**config.mk**
```make
export PLATFORM = asap7
export DESIGN_NAME = dmem_lsu
export DESIGN_NICKNAME = d
export VERILOG_FILES = /design/src/rtl/lsu_pkg.sv /design/src/rtl/lsu_align.sv /design/src/rtl/dmem_lsu.sv
export SDC_FILE = /design/constraint.sdc
export NUM_CORES = 1
export LEC_CHECK = 0
export ABC_AREA = 1
export BUFFER_PORTS_ARGS = -buffer_cell BUFx2_ASAP7_75t_R
export CORE_MARGIN = 1
export CORE_UTILIZATION = 33
export CORNER = BC
export DETAILED_ROUTE_END_ITERATION = 16
export PLACE_DENSITY = 0.64
export RECOVER_POWER = 100
export SYNTH_ARGS = -nofsm -noshare
export SYNTH_HDL_FRONTEND = slang
export SYNTH_HIERARCHICAL = 1
export SYNTH_MINIMUM_KEEP_SIZE = 0
export SYNTH_SLANG_ARGS = --single-unit
```
**constraint.sdc**
```tcl
# times in ps, capacitances in fF
create_clock -name clk -period 311 [get_ports clk]
set_input_delay 31.1 -clock clk [delete_from_list [all_inputs] [get_ports clk]]
set_output_delay 31.1 -clock clk [all_outputs]
set_load 5 [all_outputs]
```
**src/rtl/lsu_pkg.sv**
```systemverilog
// Shared types and constants for the MEM-stage load/store unit.
package lsu_pkg;

  typedef enum logic [1:0] {StIdle, StReq, StWait, StDone} lsu_state_e;

  // RISC-V load/store width codes
  localparam logic [2:0] F3_B  = 3'b000;
  localparam logic [2:0] F3_H  = 3'b001;
  localparam logic [2:0] F3_W  = 3'b010;
  localparam logic [2:0] F3_BU = 3'b100;
  localparam logic [2:0] F3_HU = 3'b101;

  localparam logic [1:0] CAUSE_NONE     = 2'b00;
  localparam logic [1:0] CAUSE_MISALIGN = 2'b01;
  localparam logic [1:0] CAUSE_TIMEOUT  = 2'b10;
  localparam logic [1:0] CAUSE_ILLEGAL  = 2'b11;

  // Stores only allow signed-style codes; the unsigned codes exist for loads only.
  function automatic logic f3_illegal(input logic [2:0] f3, input logic is_store);
    logic ill;
    unique case (f3)
      F3_B, F3_H, F3_W: ill = 1'b0;
      F3_BU, F3_HU:     ill = is_store;
      default:          ill = 1'b1;
    endcase
    return ill;
  endfunction

endpackage

```
**src/rtl/lsu_align.sv**
```systemverilog
// Byte-lane steering for the LSU: store byte enables / data replication and
// load lane extraction with sign or zero extension.
// LSU_MISALIGN_TRAP_EN: flag misaligned h/w accesses instead of force-aligning them.
module lsu_align
  import lsu_pkg::*;
(
  input  logic [2:0]  funct3,
  input  logic [1:0]  off,
  input  logic        is_store,
  input  logic [31:0] wdata_in,
  input  logic [31:0] rdata_in,
  output logic [3:0]  be,
  output logic [31:0] wdata_out,
  output logic [31:0] rdata_out,
  output logic        illegal,
  output logic        misaligned
);

  logic [1:0]  size;
  logic [1:0]  eff_off;
  logic [31:0] lane;

  // Effective lane offset and misalignment detection
  always_comb begin
    size = funct3[1:0];
`ifdef LSU_MISALIGN_TRAP_EN
    eff_off    = off;
    misaligned = ((size == 2'b01) && off[0]) || ((size == 2'b10) && (off != 2'b00));
`else
    misaligned = 1'b0;
    unique case (size)
      2'b01:   eff_off = {off[1], 1'b0};
      2'b10:   eff_off = 2'b00;
      default: eff_off = off;
    endcase
`endif
  end

  // Byte enables, store replication and load extraction
  always_comb begin
    illegal = f3_illegal(funct3, is_store);
    lane    = rdata_in >> {eff_off, 3'b000};
    unique case (size)
      2'b00: begin
        be        = 4'b0001 << eff_off;
        wdata_out = {4{wdata_in[7:0]}};
      end
      2'b01: begin
        be        = 4'b0011 << eff_off;
        wdata_out = {2{wdata_in[15:0]}};
      end
      2'b10: begin
        be        = 4'b1111;
        wdata_out = wdata_in;
      end
      default: begin
        be        = 4'b0000;
        wdata_out = wdata_in;
      end
    endcase
    unique case (funct3)
      F3_B:    rdata_out = {{24{lane[7]}}, lane[7:0]};
      F3_BU:   rdata_out = {24'h0, lane[7:0]};
      F3_H:    rdata_out = {{16{lane[15]}}, lane[15:0]};
      F3_HU:   rdata_out = {16'h0, lane[15:0]};
      default: rdata_out = lane;
    endcase
  end

endmodule

```
**src/rtl/dmem_lsu.sv**
```systemverilog
// MEM-stage load/store unit: single-outstanding req/gnt/rvalid initiator with
// pipeline stall, load alignment and error reporting (misalign/timeout/illegal).
// LSU_MISALIGN_TRAP_EN: misaligned h/w accesses trap instead of being force-aligned.
module dmem_lsu
  import lsu_pkg::*;
#(
  parameter int unsigned TIMEOUT_CYCLES = 16
) (
  input  logic        clk,
  input  logic        reset,
  input  logic        ex_valid,
  input  logic        ex_is_load,
  input  logic        ex_is_store,
  input  logic [2:0]  ex_funct3,
  input  logic [31:0] ex_addr,
  input  logic [31:0] ex_wdata,
  output logic        lsu_stall,
  output logic        wb_valid,
  output logic [31:0] wb_rdata,
  output logic        lsu_err,
  output logic [1:0]  lsu_err_cause,
  output logic        mem_req,
  output logic        mem_we,
  output logic [3:0]  mem_be,
  output logic [31:0] mem_addr,
  output logic [31:0] mem_wdata,
  input  logic        mem_gnt,
  input  logic        mem_rvalid,
  input  logic [31:0] mem_rdata
);

  localparam int unsigned CntW = $clog2(TIMEOUT_CYCLES + 1);
  localparam logic [CntW-1:0] CntLast = CntW'(TIMEOUT_CYCLES - 1);

  lsu_state_e  state_q, state_d;
  logic [CntW-1:0] cnt_q, cnt_d;
  logic        mem_req_q, mem_req_d, mem_we_q, mem_we_d;
  logic [3:0]  mem_be_q, mem_be_d;
  logic [31:0] mem_addr_q, mem_addr_d, mem_wdata_q, mem_wdata_d;
  logic        wb_valid_q, wb_valid_d, err_q, err_d;
  logic [31:0] wb_rdata_q, wb_rdata_d;
  logic [1:0]  cause_q, cause_d;
  logic [2:0]  f3_q, f3_d;
  logic [1:0]  off_q, off_d;

  logic        accept;
  logic [2:0]  al_f3;
  logic [1:0]  al_off;
  logic [3:0]  al_be;
  logic [31:0] al_wdata, al_rdata;
  logic        al_illegal, al_misaligned;

  assign accept    = ex_valid && (ex_is_load || ex_is_store);
  assign lsu_stall = ((state_q == StIdle) && accept) || (state_q == StReq) ||
                     (state_q == StWait);

  // Live EX operands while accepting; latched copies once the access is in flight
  assign al_f3  = (state_q == StIdle) ? ex_funct3    : f3_q;
  assign al_off = (state_q == StIdle) ? ex_addr[1:0] : off_q;

  lsu_align u_align (
    .funct3     (al_f3),
    .off        (al_off),
    .is_store   (ex_is_store),
    .wdata_in   (ex_wdata),
    .rdata_in   (mem_rdata),
    .be         (al_be),
    .wdata_out  (al_wdata),
    .rdata_out  (al_rdata),
    .illegal    (al_illegal),
    .misaligned (al_misaligned)
  );

  // Next-state, timeout counter and registered output computation
  always_comb begin
    state_d     = state_q;
    cnt_d       = cnt_q;
    mem_req_d   = mem_req_q;
    mem_we_d    = mem_we_q;
    mem_be_d    = mem_be_q;
    mem_addr_d  = mem_addr_q;
    mem_wdata_d = mem_wdata_q;
    wb_valid_d  = 1'b0;
    wb_rdata_d  = wb_rdata_q;
    err_d       = 1'b0;
    cause_d     = CAUSE_NONE;
    f3_d        = f3_q;
    off_d       = off_q;
    unique case (state_q)
      StIdle: begin
        if (accept) begin
          mem_addr_d  = {ex_addr[31:2], 2'b00};
          mem_we_d    = ex_is_store;
          mem_be_d    = al_be;
          mem_wdata_d = al_wdata;
          f3_d        = ex_funct3;
          off_d       = ex_addr[1:0];
          if (al_illegal) begin
            state_d = StDone;
            err_d   = 1'b1;
            cause_d = CAUSE_ILLEGAL;
          end else if (al_misaligned) begin
            state_d = StDone;
            err_d   = 1'b1;
            cause_d = CAUSE_MISALIGN;
          end else begin
            state_d   = StReq;
            mem_req_d = 1'b1;
            cnt_d     = '0;
          end
        end
      end
      StReq: begin
        cnt_d = cnt_q + 1'b1;
        if (mem_gnt) begin
          state_d   = StWait;
          mem_req_d = 1'b0;
        end else if (cnt_q == CntLast) begin
          state_d   = StDone;
          mem_req_d = 1'b0;
          err_d     = 1'b1;
          cause_d   = CAUSE_TIMEOUT;
        end
      end
      StWait: begin
        cnt_d = cnt_q + 1'b1;
        if (mem_rvalid) begin
          state_d = StDone;
          if (!mem_we_q) begin
            wb_valid_d = 1'b1;
            wb_rdata_d = al_rdata;
          end
        end else if (cnt_q == CntLast) begin
          state_d = StDone;
          err_d   = 1'b1;
          cause_d = CAUSE_TIMEOUT;
        end
      end
      default: state_d = StIdle;
    endcase
  end

  // FSM state and registered outputs, synchronous active-high reset
  always_ff @(posedge clk) begin
    if (reset) begin
      state_q     <= StIdle;
      cnt_q       <= '0;
      mem_req_q   <= 1'b0;
      mem_we_q    <= 1'b0;
      mem_be_q    <= 4'b0000;
      mem_addr_q  <= 32'h0;
      mem_wdata_q <= 32'h0;
      wb_valid_q  <= 1'b0;
      wb_rdata_q  <= 32'h0;
      err_q       <= 1'b0;
      cause_q     <= CAUSE_NONE;
      f3_q        <= 3'b000;
      off_q       <= 2'b00;
    end else begin
      state_q     <= state_d;
      cnt_q       <= cnt_d;
      mem_req_q   <= mem_req_d;
      mem_we_q    <= mem_we_d;
      mem_be_q    <= mem_be_d;
      mem_addr_q  <= mem_addr_d;
      mem_wdata_q <= mem_wdata_d;
      wb_valid_q  <= wb_valid_d;
      wb_rdata_q  <= wb_rdata_d;
      err_q       <= err_d;
      cause_q     <= cause_d;
      f3_q        <= f3_d;
      off_q       <= off_d;
    end
  end

  assign mem_req       = mem_req_q;
  assign mem_we        = mem_we_q;
  assign mem_be        = mem_be_q;
  assign mem_addr      = mem_addr_q;
  assign mem_wdata     = mem_wdata_q;
  assign wb_valid      = wb_valid_q;
  assign wb_rdata      = wb_rdata_q;
  assign lsu_err       = err_q;
  assign lsu_err_cause = cause_q;

endmodule

```
Word-level counts from Yosys, hierarchy flattened
Index checks and enable logic that the tools add are counted.

cells by class
  add/subtract/negate cells = 1
  bitwise logic cells = 3
  reduce and logical (&&, ||, !) cells = 18
  eq/ne operators = 12
  multiplexer cells = 34
  shift operators = 3

operators by type and width
  operator               number
  $pmux W32 S4           1
  $pmux W32 S2           1
  $shr A32 B5 Y32        1
  $mux W2                11
  $pmux W2 S3            2
  $pmux W4 S3            1
  $mux W1                10
  $mux W5                2
  $pmux W5 S2            1
  $eq A3 B3 Y1 const B   2
  $reduce_and A3 Y1      2
  $reduce_or A3 Y1       2
  $add A5 B1 Y5 const B  1
  $eq A5 B4 Y1 const B   1
  $eq A2 B1 Y1 const B   2
  $eq A2 B2 Y1 const B   2
  $logic_not A2 Y1       2
  $ne A2 B2 Y1 const B   2
  $pmux W1 S2            2
  $pmux W2 S2            1
  $reduce_and A4 Y1      1
  $reduce_bool A2 Y1     2
  $reduce_or A2 Y1       2
  $shl A1 B2 Y4 const A  1
  other kinds (11)       16

storage, ports and cells
  word-level logic and storage cells = 84
  register bits after elaboration = 116
  output and inout bits = 107
  input port bits = 106

Depth between registers and ports, before layout
Gate-level depths: netlist of the first run.

  word-level depth = 8
  gate-level depth with buffers = 17
  gate-level depth less buffers = 13

By module
The synthesis of the first run kept the hierarchy.

by module, submodules not included
  module     times used  area each (µm²)  cells each  seq. area each (µm²)
  dmem_lsu   1           72.244           552         33.826
  lsu_align  1           23.445           237         0.000

Worst setup path after synthesis of the first run
OpenSTA, ideal clock, no wires.

  kind = register -> register
  start = register state_q[0]
  end = register wb_rdata_q[17], in the netlist wb_rdata[17]
  arrival time = 299.5 ps
  clock period less this slack = 314.5 ps
  setup time = 14.9 ps
  buffers on the path = 4
  setup slack = -3.5 ps
  stages on the path, launching flop included = 17
  data required time = 296.1 ps
  cell sequence = DFFHQNx1 BUFx6f NAND2x2 INVx2 BUFx2 NOR2x1 AO21x1 BUFx6f INVx4 NOR2x2 INVx1 AND4x1 OAI21x1 BUFx6f NAND3x1 OAI21x1 AOI21x1

on the way
  cells in the longest elaborated chain, start to end = 6
  elaborated cells between the ends (all ways) = 14
  classes of those cells = eq/ne: 6; shift: 1; mux: 4; reduce/logical: 3

ends and longest elaborated chain
  what                                          RTL line         RTL
  from (decl)                                   dmem_lsu.sv:35   lsu_state_e state_q, state_d;
  from (signal assigned)                        dmem_lsu.sv:146  state_q <= StIdle;
  from (signal assigned)                        dmem_lsu.sv:160  state_q <= state_d;
  $logic_not A2 Y1 *                            dmem_lsu.sv:58   assign al_f3 = (state_q == StIdle) ? ex_funct3 : f3_q;
  $mux W3 *                                     dmem_lsu.sv:58
  via al_f3[1]                                  dmem_lsu.sv:47   logic [2:0] al_f3;
  $eq A2 B2 Y1 or $eq A2 B1 Y1 (tied branches)  lsu_align.sv:31  unique case (size)
  $pmux W2 S2                                   lsu_align.sv:31
  $shr A32 B5 Y32                               lsu_align.sv:42  lane = rdata_in >> {eff_off, 3'b000};
  $pmux W32 S4 *                                lsu_align.sv:61  unique case (funct3)
  via al_rdata[17]                              dmem_lsu.sv:50   logic [31:0] al_wdata, al_rdata;
  to (signal assigned)                          dmem_lsu.sv:168  wb_rdata_q <= wb_rdata_d;
  to (decl)                                     dmem_lsu.sv:41   logic [31:0] wb_rdata_q, wb_rdata_d;

The timed path passes the listed nets; every way through them passes the cells marked *.
A chain may end at the register's enable or synchronous reset.

Worst setup path in the final report of the first run
  start = register state_q[1]
  end = register wb_rdata_q[16], in the netlist wb_rdata[16]

The elaborated chain is that of the path after synthesis.

==> impl_metrics.toml, run 1 <==
[cells_and_area]
regArea_um2 = 33.8
fillers = 1492
fin_area_um2 = 124
n_antenna_cell = 0
mostFrequentLayoutCell = "BUFx2"
nNetsFinal = 1185
layout-drive-gt1-share = 0.504
postLayoutCoreUtil = 0.438
syn_to_final_growth_pct = 30.0
multiInputGateArea_um2 = 49.3
layout_common_cells = "323 x BUFx2, 138 x OA21x2, 129 x INVx1"

[synthesis]
yosys_register_bits = 116
synth_area_um2 = 95.7
yosysUniqueCellTypes = 27
synthFlopType = "DFFHQNx1"
synthArstFlopShare = 0
syn_avg_cell_area_um2 = 0.121
ys_seq_area_frac = 0.353
yosys_warnings = 33
syn-instance-count = 789

[floorplanning]
initial_core_util = 0.337
core_um2 = 284
die_w_um = 19.0
rows = 62
fp.dieArea_um2 = 362
die_h_um = 19.0
io_pins = 213

[setup_path]
path_cells = "NAND2x1 > INVx2 > NOR2x1 > AO21x2 > INVx2 > OAI21x1 > NOR2x1 > INVx2 > AND2x2 > OAI21x1 > NAND3x1 > OAI21x1 > AOI21x1"
ff2ff_path_depth = 13
crit_family = "simple AND/OR/NAND/NOR gates"
cp_num_cells = 13
crit_path_end_kind = "flop"
crit_start = "state_q[1]"
crit_buf_inv = 3
crit_path_start_kind = "flop"
ff2ff_setup_slack_ps = 15
slowest_stage = "DFFHQNx1"
crit_type = "flop to flop"
rr_startpoint = "state_q[1]"
required_ps = 360
path_max_fanout = 19
cp.arrival_ps = 344
cpPeakStageDelay_ps = 40

[global_routing]
grt_first_pass_wirelength_um = 3900
grt.total_usage = 0.0848
overflow = 0
grt_pass1_vias = 7445
grt_max_degree = 46

[timing]
hold_viol_final = 0
drv_slew = 0
post-route-period-util = 0.950
holdWs_ps = 1.62
final.setup.tns_ps = 0
worst_pin_slew_ps = 143
maxSlewHeadroom = 0.553
setup_viol_count_final = 0
fin_ws_ps = 15.4
final.min_clock_period_ps = 296
grt_setup_unrepaired = "false"
clock.fmax_mhz = 3380
fin_skew_ps = 4.68

[cts]
cts_buffers = 17
cts_root_buf = "BUFx4"
clkTransAtPathRegs_ps = 12
numClockSinks = 116
htreeDepth = 4
cts_tree = "done"
cts.path.max_buffers = 2
insertion_delay_ps = 63

[placement]
dpl_cell_area_um2 = 111
io_buffer_count = 210
globalplace.congestion = 0.540
dpl.hpwl_um = 1810
dpl_worst_slack_ps = -4.91

[detailed_routing]
drc = 0
wl_per_cell_um = 2.08
m3_length_um = 1140
drtPass1Iterations = 3
m4_length_um = 230
wl_m2_um = 1070
ant_nets = 0
wl_um = 2530
drt-initial-drc-count = 143
avgViaCountPerCell = 6.50
vias = 7907

[min_path]
hold_path_depth = 5
worstHoldStart = "mem_rdata[12]"
hold_class = "input pin to flop"

[power_and_ir_drop]
p_leak_uw = 0.0752
ir_worst_vdd_mv = 5.12
power.density_mw_per_mm2 = 19600

[status]
status = "completed"

[run]
cap_viol_max_count = 0
==> report_power, final <==
part	internal [µW]	switching [µW]	leakage (µW)
logic	397	573	0.0507
clock network	476	285	0.00556
registers	677	31.9	0.0189
total	1550	890	0.0752
==> through the flow <==
step | total power, µW | instances
after global routing | 2520 | 1216
final | 2440 | 1216
after floorplan | 1520 | 790
after detailed placement | 1670 | 1077
after global placement | 1670 | 1077
after CTS | 2460 | 1213
==> metal layers <==
metal,global-route usage,share of wire,vias up
M1,-,-,3149
M2,0.202,0.42,4198
M3,0.161,0.45,470
M4,0.0292,0.091,90
M5,0.0228,0.036,0
M6,0,0,0
M7,0,0,-
==> cell type report <==
class | instances | share of cell area
Timing Repair Buffer | 338 | 0.203
Tie cell | 3 | 0.00105
Inverter | 137 | 0.0495
Multi-Input combinational cell | 466 | 0.397
Tap cell | 124 | 0.0291
Clock buffer | 22 | 0.0397
Sequential cell | 116 | 0.272
Clock inverter | 10 | 0.00949
==> worst register-to-register path, delay by kind of cell (launching register included) <==
kind            cells  stage delay (ps)
simple gates        5              106
buf+inv             3               61
compound gates      5               75
flops               1               40
==> cell usage after synthesis (6+ instances only) <==
cell type  count  area share
OAI21x1       71       0.087
AOI21x1       57       0.069
BUFx3         12       0.011
AND3x1        11       0.010
NOR2x1        24       0.022
NAND3x1       23       0.039
OA21x2       138        0.15
DFFHQNx1     116        0.35
NAND2x1       32       0.029
BUFx6f        13       0.020
BUFx2         41       0.031
INVx2          6      0.0037
AO221x1        8       0.012
AND2x2        26       0.024
OR4x1          7      0.0075
INVx1        130       0.059
AO21x1        57       0.052
==> worst paths after layout <==
path	end
setup reg to reg	wb_rdata[16]
hold / removal	wb_rdata[12]
setup / recovery	wb_rdata[16]
hold reg to reg	wb_rdata[8]
==> state kept, by name, indices dropped and copies added (netlist names), 3 cells and up <==
| signal | cells |
|---|---|
| cnt_q | 5 |
| f3_q | 3 |
| mem_addr | 30 |
| mem_be | 4 |
| mem_wdata | 32 |
| wb_rdata | 32 |
==> logic make-up after synthesis <==
kind of cell              count (synthesis)  synth area share
AOI/OAI and AO/OA                       333             0.371
buffers and inverters                   205             0.128
and+or+nand+nor                         130             0.141
DFF                                     116             0.353
xor gates and xnor gates                  3           0.00503
other                                     2          0.000914
==> what timing repair did <==
action                                  4_1_cts  5_1_grt
gates cloned                                  0        0
setup buffers                                 1        0
hold endpoints to repair                     67        3
gates resized for setup                       0        4
endpoints found under the setup margin       24        8
hold buffers                                103        3
Power figures use the tool's default switching activity.
==> run 2, diff against run 1 <==
--- a/config.mk
+++ b/config.mk
@@ -6,12 +6,13 @@
 export NUM_CORES = 1
 export LEC_CHECK = 0
 export ABC_AREA = 1
-export BUFFER_PORTS_ARGS = -buffer_cell BUFx2_ASAP7_75t_R
 export CORE_MARGIN = 1
 export CORE_UTILIZATION = 33
 export CORNER = BC
 export DETAILED_ROUTE_END_ITERATION = 16
-export PLACE_DENSITY = 0.64
+export DONT_BUFFER_PORTS = 1
+export GPL_TIMING_DRIVEN = 0
+export PLACE_DENSITY = 0.57
 export RECOVER_POWER = 100
 export SYNTH_ARGS = -nofsm -noshare
 export SYNTH_HDL_FRONTEND = slang
==> impl_metrics.toml, run 2 (same netlist as run 1, synthesis figures left out) <==
[status]
status = "completed"

[detailed_routing]
drc = 0
ant_nets = 0
avgViaCountPerCell = 6.67
drtPass1Iterations = 4
wl_per_cell_um = 2.31
drt-initial-drc-count = 123
vias = 7788
wl_um = 2690

[floorplanning]
die_w_um = 19.0
core_um2 = 284
rows = 62
die_h_um = 19.0
io_pins = 213
initial_core_util = 0.337
fp.dieArea_um2 = 362

[cts]
cts_buffers = 17
cts_tree = "done"
htreeDepth = 4
cts.path.max_buffers = 2
cts_root_buf = "BUFx4"
clkTransAtPathRegs_ps = 11
numClockSinks = 116
insertion_delay_ps = 61

[timing]
grt_setup_unrepaired = "false"
hold_viol_final = 0
clock.fmax_mhz = 3350
setup_viol_count_final = 0
final.min_clock_period_ps = 298
worst_pin_slew_ps = 61.1
fin_skew_ps = 3.58
post-route-period-util = 0.959
drv_slew = 0
maxSlewHeadroom = 0.809

[setup_path]
path_cells = "BUFx6f > NAND2x2 > INVx3 > BUFx6f > NOR2x1 > AO21x1 > BUFx3 > XNOR2x2 > NAND3x1 > AOI21x1 > OAI21x1 > BUFx6f > OAI21x1 > OAI21x1 > AOI21x1"
cpPeakStageDelay_ps = 40
crit_path_start_kind = "flop"
required_ps = 370
crit_type = "flop to flop"
cp.arrival_ps = 357
path_max_fanout = 10
slowest_stage = "XNOR2x2"
crit_path_end_kind = "flop"

[cells_and_area]
nNetsFinal = 1137
n_antenna_cell = 0
fin_area_um2 = 121
layout_common_cells = "251 x BUFx2, 138 x OA21x2, 131 x INVx1"
mostFrequentLayoutCell = "BUFx2"
postLayoutCoreUtil = 0.428
layout-drive-gt1-share = 0.479
syn_to_final_growth_pct = 26.9

[placement]
globalplace.congestion = 0.550
dpl_cell_area_um2 = 99.4
dpl.hpwl_um = 1970
io_buffer_count = 0

[power_and_ir_drop]
ir_worst_vdd_mv = 4.92
p_leak_uw = 0.0743
power.density_mw_per_mm2 = 19800

[run]
cap_viol_max_count = 0

[global_routing]
overflow = 0
grt_pass1_vias = 7300
grt.total_usage = 0.0892
grt_first_pass_wirelength_um = 3990
grt_max_degree = 17

[min_path]
hold_class = "input pin to flop"
## run 2: cell count changes in the layout (fill, tap and decap cells not counted), sizes merged
cell  previous run  this run
BUF            360       313
INV            146       145
## run 2: path summary, 6_finish.rpt
path	slack [ps]	to	cells after the start	startpoint
max	13	wb_rdata[12]	15	state_q[1]
min	2	wb_rdata[7]	5	mem_rdata[7]
max reg2reg	13	wb_rdata[12]	15	state_q[1]
min reg2reg	36	wb_rdata[10]	1	wb_rdata[10]
## run 2: power by group
part / internal (µW) / leakage (µW) / switching (µW) / total, µW
combinational: 425 / 0.0507 / 591 / 1020
sequential: 677 / 0.0189 / 30.6 / 708
clock: 412 / 0.00476 / 264 / 676
total: 1510 / 0.0743 / 885 / 2400
## run 2: metal layers
layer,track usage,up-vias,wire length (µm),share of wire
M4,0.0434,114,299,0.11
M1,-,3053,-,-
M5,0.0273,0,124,0.046
M6,0,0,0,0
M7,0,-,0,0
M2,0.198,4146,1050,0.39
M3,0.169,475,1220,0.45
## run 2: worst max-delay path, delay by kind of cell, from the launching register on
family                 cells  cell delay, ps
buffers and inverters      5              84
AO/OA/AOI/OAI              6              83
AND/OR/NAND/NOR            3              43
XOR/XNOR                   1              40
flip-flops                 1              37
## run 2: per-stage QoR
stage | hold WS, ps | cells | worst slack [ps] | power, µW | setup TNS (ps)
after floorplan | 33.9 | 790 | 2.02 | 1520 | 0
after global placement | 35.1 | 914 | -17.4 | 1610 | -438
after detailed placement | 35.5 | 914 | -18.7 | 1610 | -454
after CTS | -5.73 | 1146 | 0.767 | 2400 | 0
after global routing | 0.0947 | 1168 | 2.81 | 2480 | 0
final | 2.25 | 1168 | 12.6 | 2400 | 0
## run 2: repair_timing
action,CTS,global route
gates cloned,0,2
setup buffers,8,5
resized for setup,6,10
hold endpoints to repair,101,13
hold buffers,192,15
pin swaps,5,3
endpoints found under the setup margin,37,47
## run 2: area by class of cell
class	instances	area (µm²)
Timing Repair Buffer	222	16.7
Clock buffer	23	4.46
Fill cell	1440	162
Sequential cell	116	33.8
Tap cell	124	3.62
Clock inverter	9	0.977
Inverter	137	6.12
Tie cell	3	0.131
Buffer	68	6.11
Multi-Input combinational cell	466	49.4
==> run 3, diff against run 2 <==
--- a/config.mk
+++ b/config.mk
@@ -12,8 +12,9 @@
 export DETAILED_ROUTE_END_ITERATION = 16
 export DONT_BUFFER_PORTS = 1
 export GPL_TIMING_DRIVEN = 0
-export PLACE_DENSITY = 0.57
+export PLACE_DENSITY = 0.55
 export RECOVER_POWER = 100
+export SLEW_MARGIN = 25
 export SYNTH_ARGS = -nofsm -noshare
 export SYNTH_HDL_FRONTEND = slang
 export SYNTH_HIERARCHICAL = 1
==> constraint.sdc (replaced) <==
# times in ps, capacitances in fF
create_clock -name clk -period 308 [get_ports clk]
set_input_delay 30.8 -clock clk [delete_from_list [all_inputs] [get_ports clk]]
set_output_delay 30.8 -clock clk [all_outputs]
set_load 5 [all_outputs]
==> impl_metrics.toml, run 3 (same netlist as run 1, synthesis figures left out) <==
[cells_and_area]
multiInputGateArea_um2 = 49.7
regArea_um2 = 33.8
layout-drive-gt1-share = 0.484
layout_common_cells = "251 x BUFx2, 138 x OA21x2, 130 x INVx1"
n_antenna_cell = 0
nNetsFinal = 1142
syn_to_final_growth_pct = 27.4
fillers = 1558
postLayoutCoreUtil = 0.429
mostFrequentLayoutCell = "BUFx2"

[setup_path]
required_ps = 359
ff2ff_path_depth = 15
crit_path_end_kind = "flop"
crit_path_start_kind = "flop"
rr_startpoint = "state_q[0]"
ff2ff_setup_slack_ps = 11
reg2reg_to = "wb_rdata[26]"
cp.arrival_ps = 348
crit_type = "flop to flop"
path_max_fanout = 10

[cts]
numClockSinks = 116
cts.path.max_buffers = 2
insertion_delay_ps = 62
clkTransAtPathRegs_ps = 11
htreeDepth = 4
cts_buffers = 17
cts_tree = "done"
cts_root_buf = "BUFx4"

[timing]
final.min_clock_period_ps = 297
post-route-period-util = 0.966
worst_pin_slew_ps = 62.1
holdWs_ps = 1.54
hold_viol_final = 0
fin_skew_ps = 3.42
grt_setup_unrepaired = "true"
clock.fmax_mhz = 3360
setup_viol_count_final = 0
drv_slew = 0
maxSlewHeadroom = 0.806

[min_path]
hold_class = "input pin to flop"
worstHoldStart = "mem_rdata[8]"
hold_path_depth = 5
min_to = "wb_rdata[0]"

[placement]
globalplace.congestion = 0.538
io_buffer_count = 0
dpl.hpwl_um = 1980

[detailed_routing]
drc = 0
ant_nets = 0
avgViaCountPerCell = 6.55
wl_m2_um = 1060
m4_length_um = 314
drt-initial-drc-count = 113
vias = 7681
wl_um = 2700
m3_length_um = 1210
drtPass1Iterations = 4
wl_per_cell_um = 2.31

[floorplanning]
die_w_um = 19.0
initial_core_util = 0.337
io_pins = 213
fp.dieArea_um2 = 362
rows = 62
core_um2 = 284
die_h_um = 19.0

[status]
status = "completed"

[global_routing]
grt_max_degree = 17
overflow = 0
grt_first_pass_wirelength_um = 4020
grt.total_usage = 0.0901
grt_pass1_vias = 7360

[power_and_ir_drop]
p_leak_uw = 0.0749
ir_worst_vdd_mv = 6.16
power.density_mw_per_mm2 = 19900

[run]
cap_viol_max_count = 0
run 3: changes by cell type in the layout (fill, tap and decap cells not counted), sizes merged:
cell / delta
INV: -2
BUF: +7
NOR2: +1
CKINVDC: -1
run 3: critical path, stage by stage, from the launching register on:
cell      delay, ps
DFFHQNx1         37
BUFx6f           18
NAND2x2          13
INVx3            12
BUFx6f           19
NOR2x1            8
AO21x1           14
BUFx6f           16
INVx5            10
NOR2x2           18
NOR2x2           19
BUFx2            28
OR4x1            31
NAND3x1          17
OAI21x1           9
AOI21x1          11
run 3: cell type report:
type | instances | share of cell area
multi-input cells | 467 | 0.408
clock inverters | 6 | 0.00383
inverters | 137 | 0.0505
repair buffers | 226 | 0.138
clock buffers | 26 | 0.0384
plain buffers | 68 | 0.0531
tie cells | 3 | 0.00108
well taps | 124 | 0.0297
flip-flops and latches | 116 | 0.277
run 3: per-layer routing:
layer	GRT usage	vias to the layer above	part of all wire
M1	-	3064	-
M2	0.195	4041	0.39
M3	0.171	460	0.45
M4	0.0486	114	0.12
M5	0.0284	2	0.044
M6	0	0	0
M7	0	-	0
run 3: repair_timing:
action / CTS / global route
hold buffers: 192 / 19
setup endpoints to repair: 37 / 45
gates cloned: 1 / 1
setup buffers: 8 / 6
gates resized for setup: 7 / 13
pin swaps: 5 / 6
endpoints found under the hold margin: 94 / 18
run 3: report_power, final:
group          switching [µW]  leakage [µW]  internal, µW
registers                30.8        0.0189           684
clock network             253       0.00465           421
logic                     604        0.0514           439
run 3: worst max-delay path by stage:
stage / startpoint / end / slack, ps / depth (start not counted)
after floorplan: state_q[0] / wb_rdata[17] / 1 / 16
after global placement: state_q[1] / wb_rdata[20] / -20 / 17
after detailed placement: state_q[1] / wb_rdata[20] / -21 / 17
after CTS: state_q[1] / wb_rdata[0] / 0.07 / 16
after global routing: state_q[1] / wb_rdata[20] / -0.3 / 17
final: state_q[0] / wb_rdata[26] / 11 / 15
run 3: stage by stage:
step                worst slack (ps)  power [µW]  TNS [ps]  cell area [µm²]  std cells
finish                          10.6        2430         0              122       1173
global route                  -0.340        2510    -0.340              122       1173
CTS                           0.0743        2420         0              120       1147
detailed placement             -21.0        1630      -581             99.4        914
global placement               -19.8        1630      -514             99.4        914
floorplan                       1.16        1540         0             95.8        790
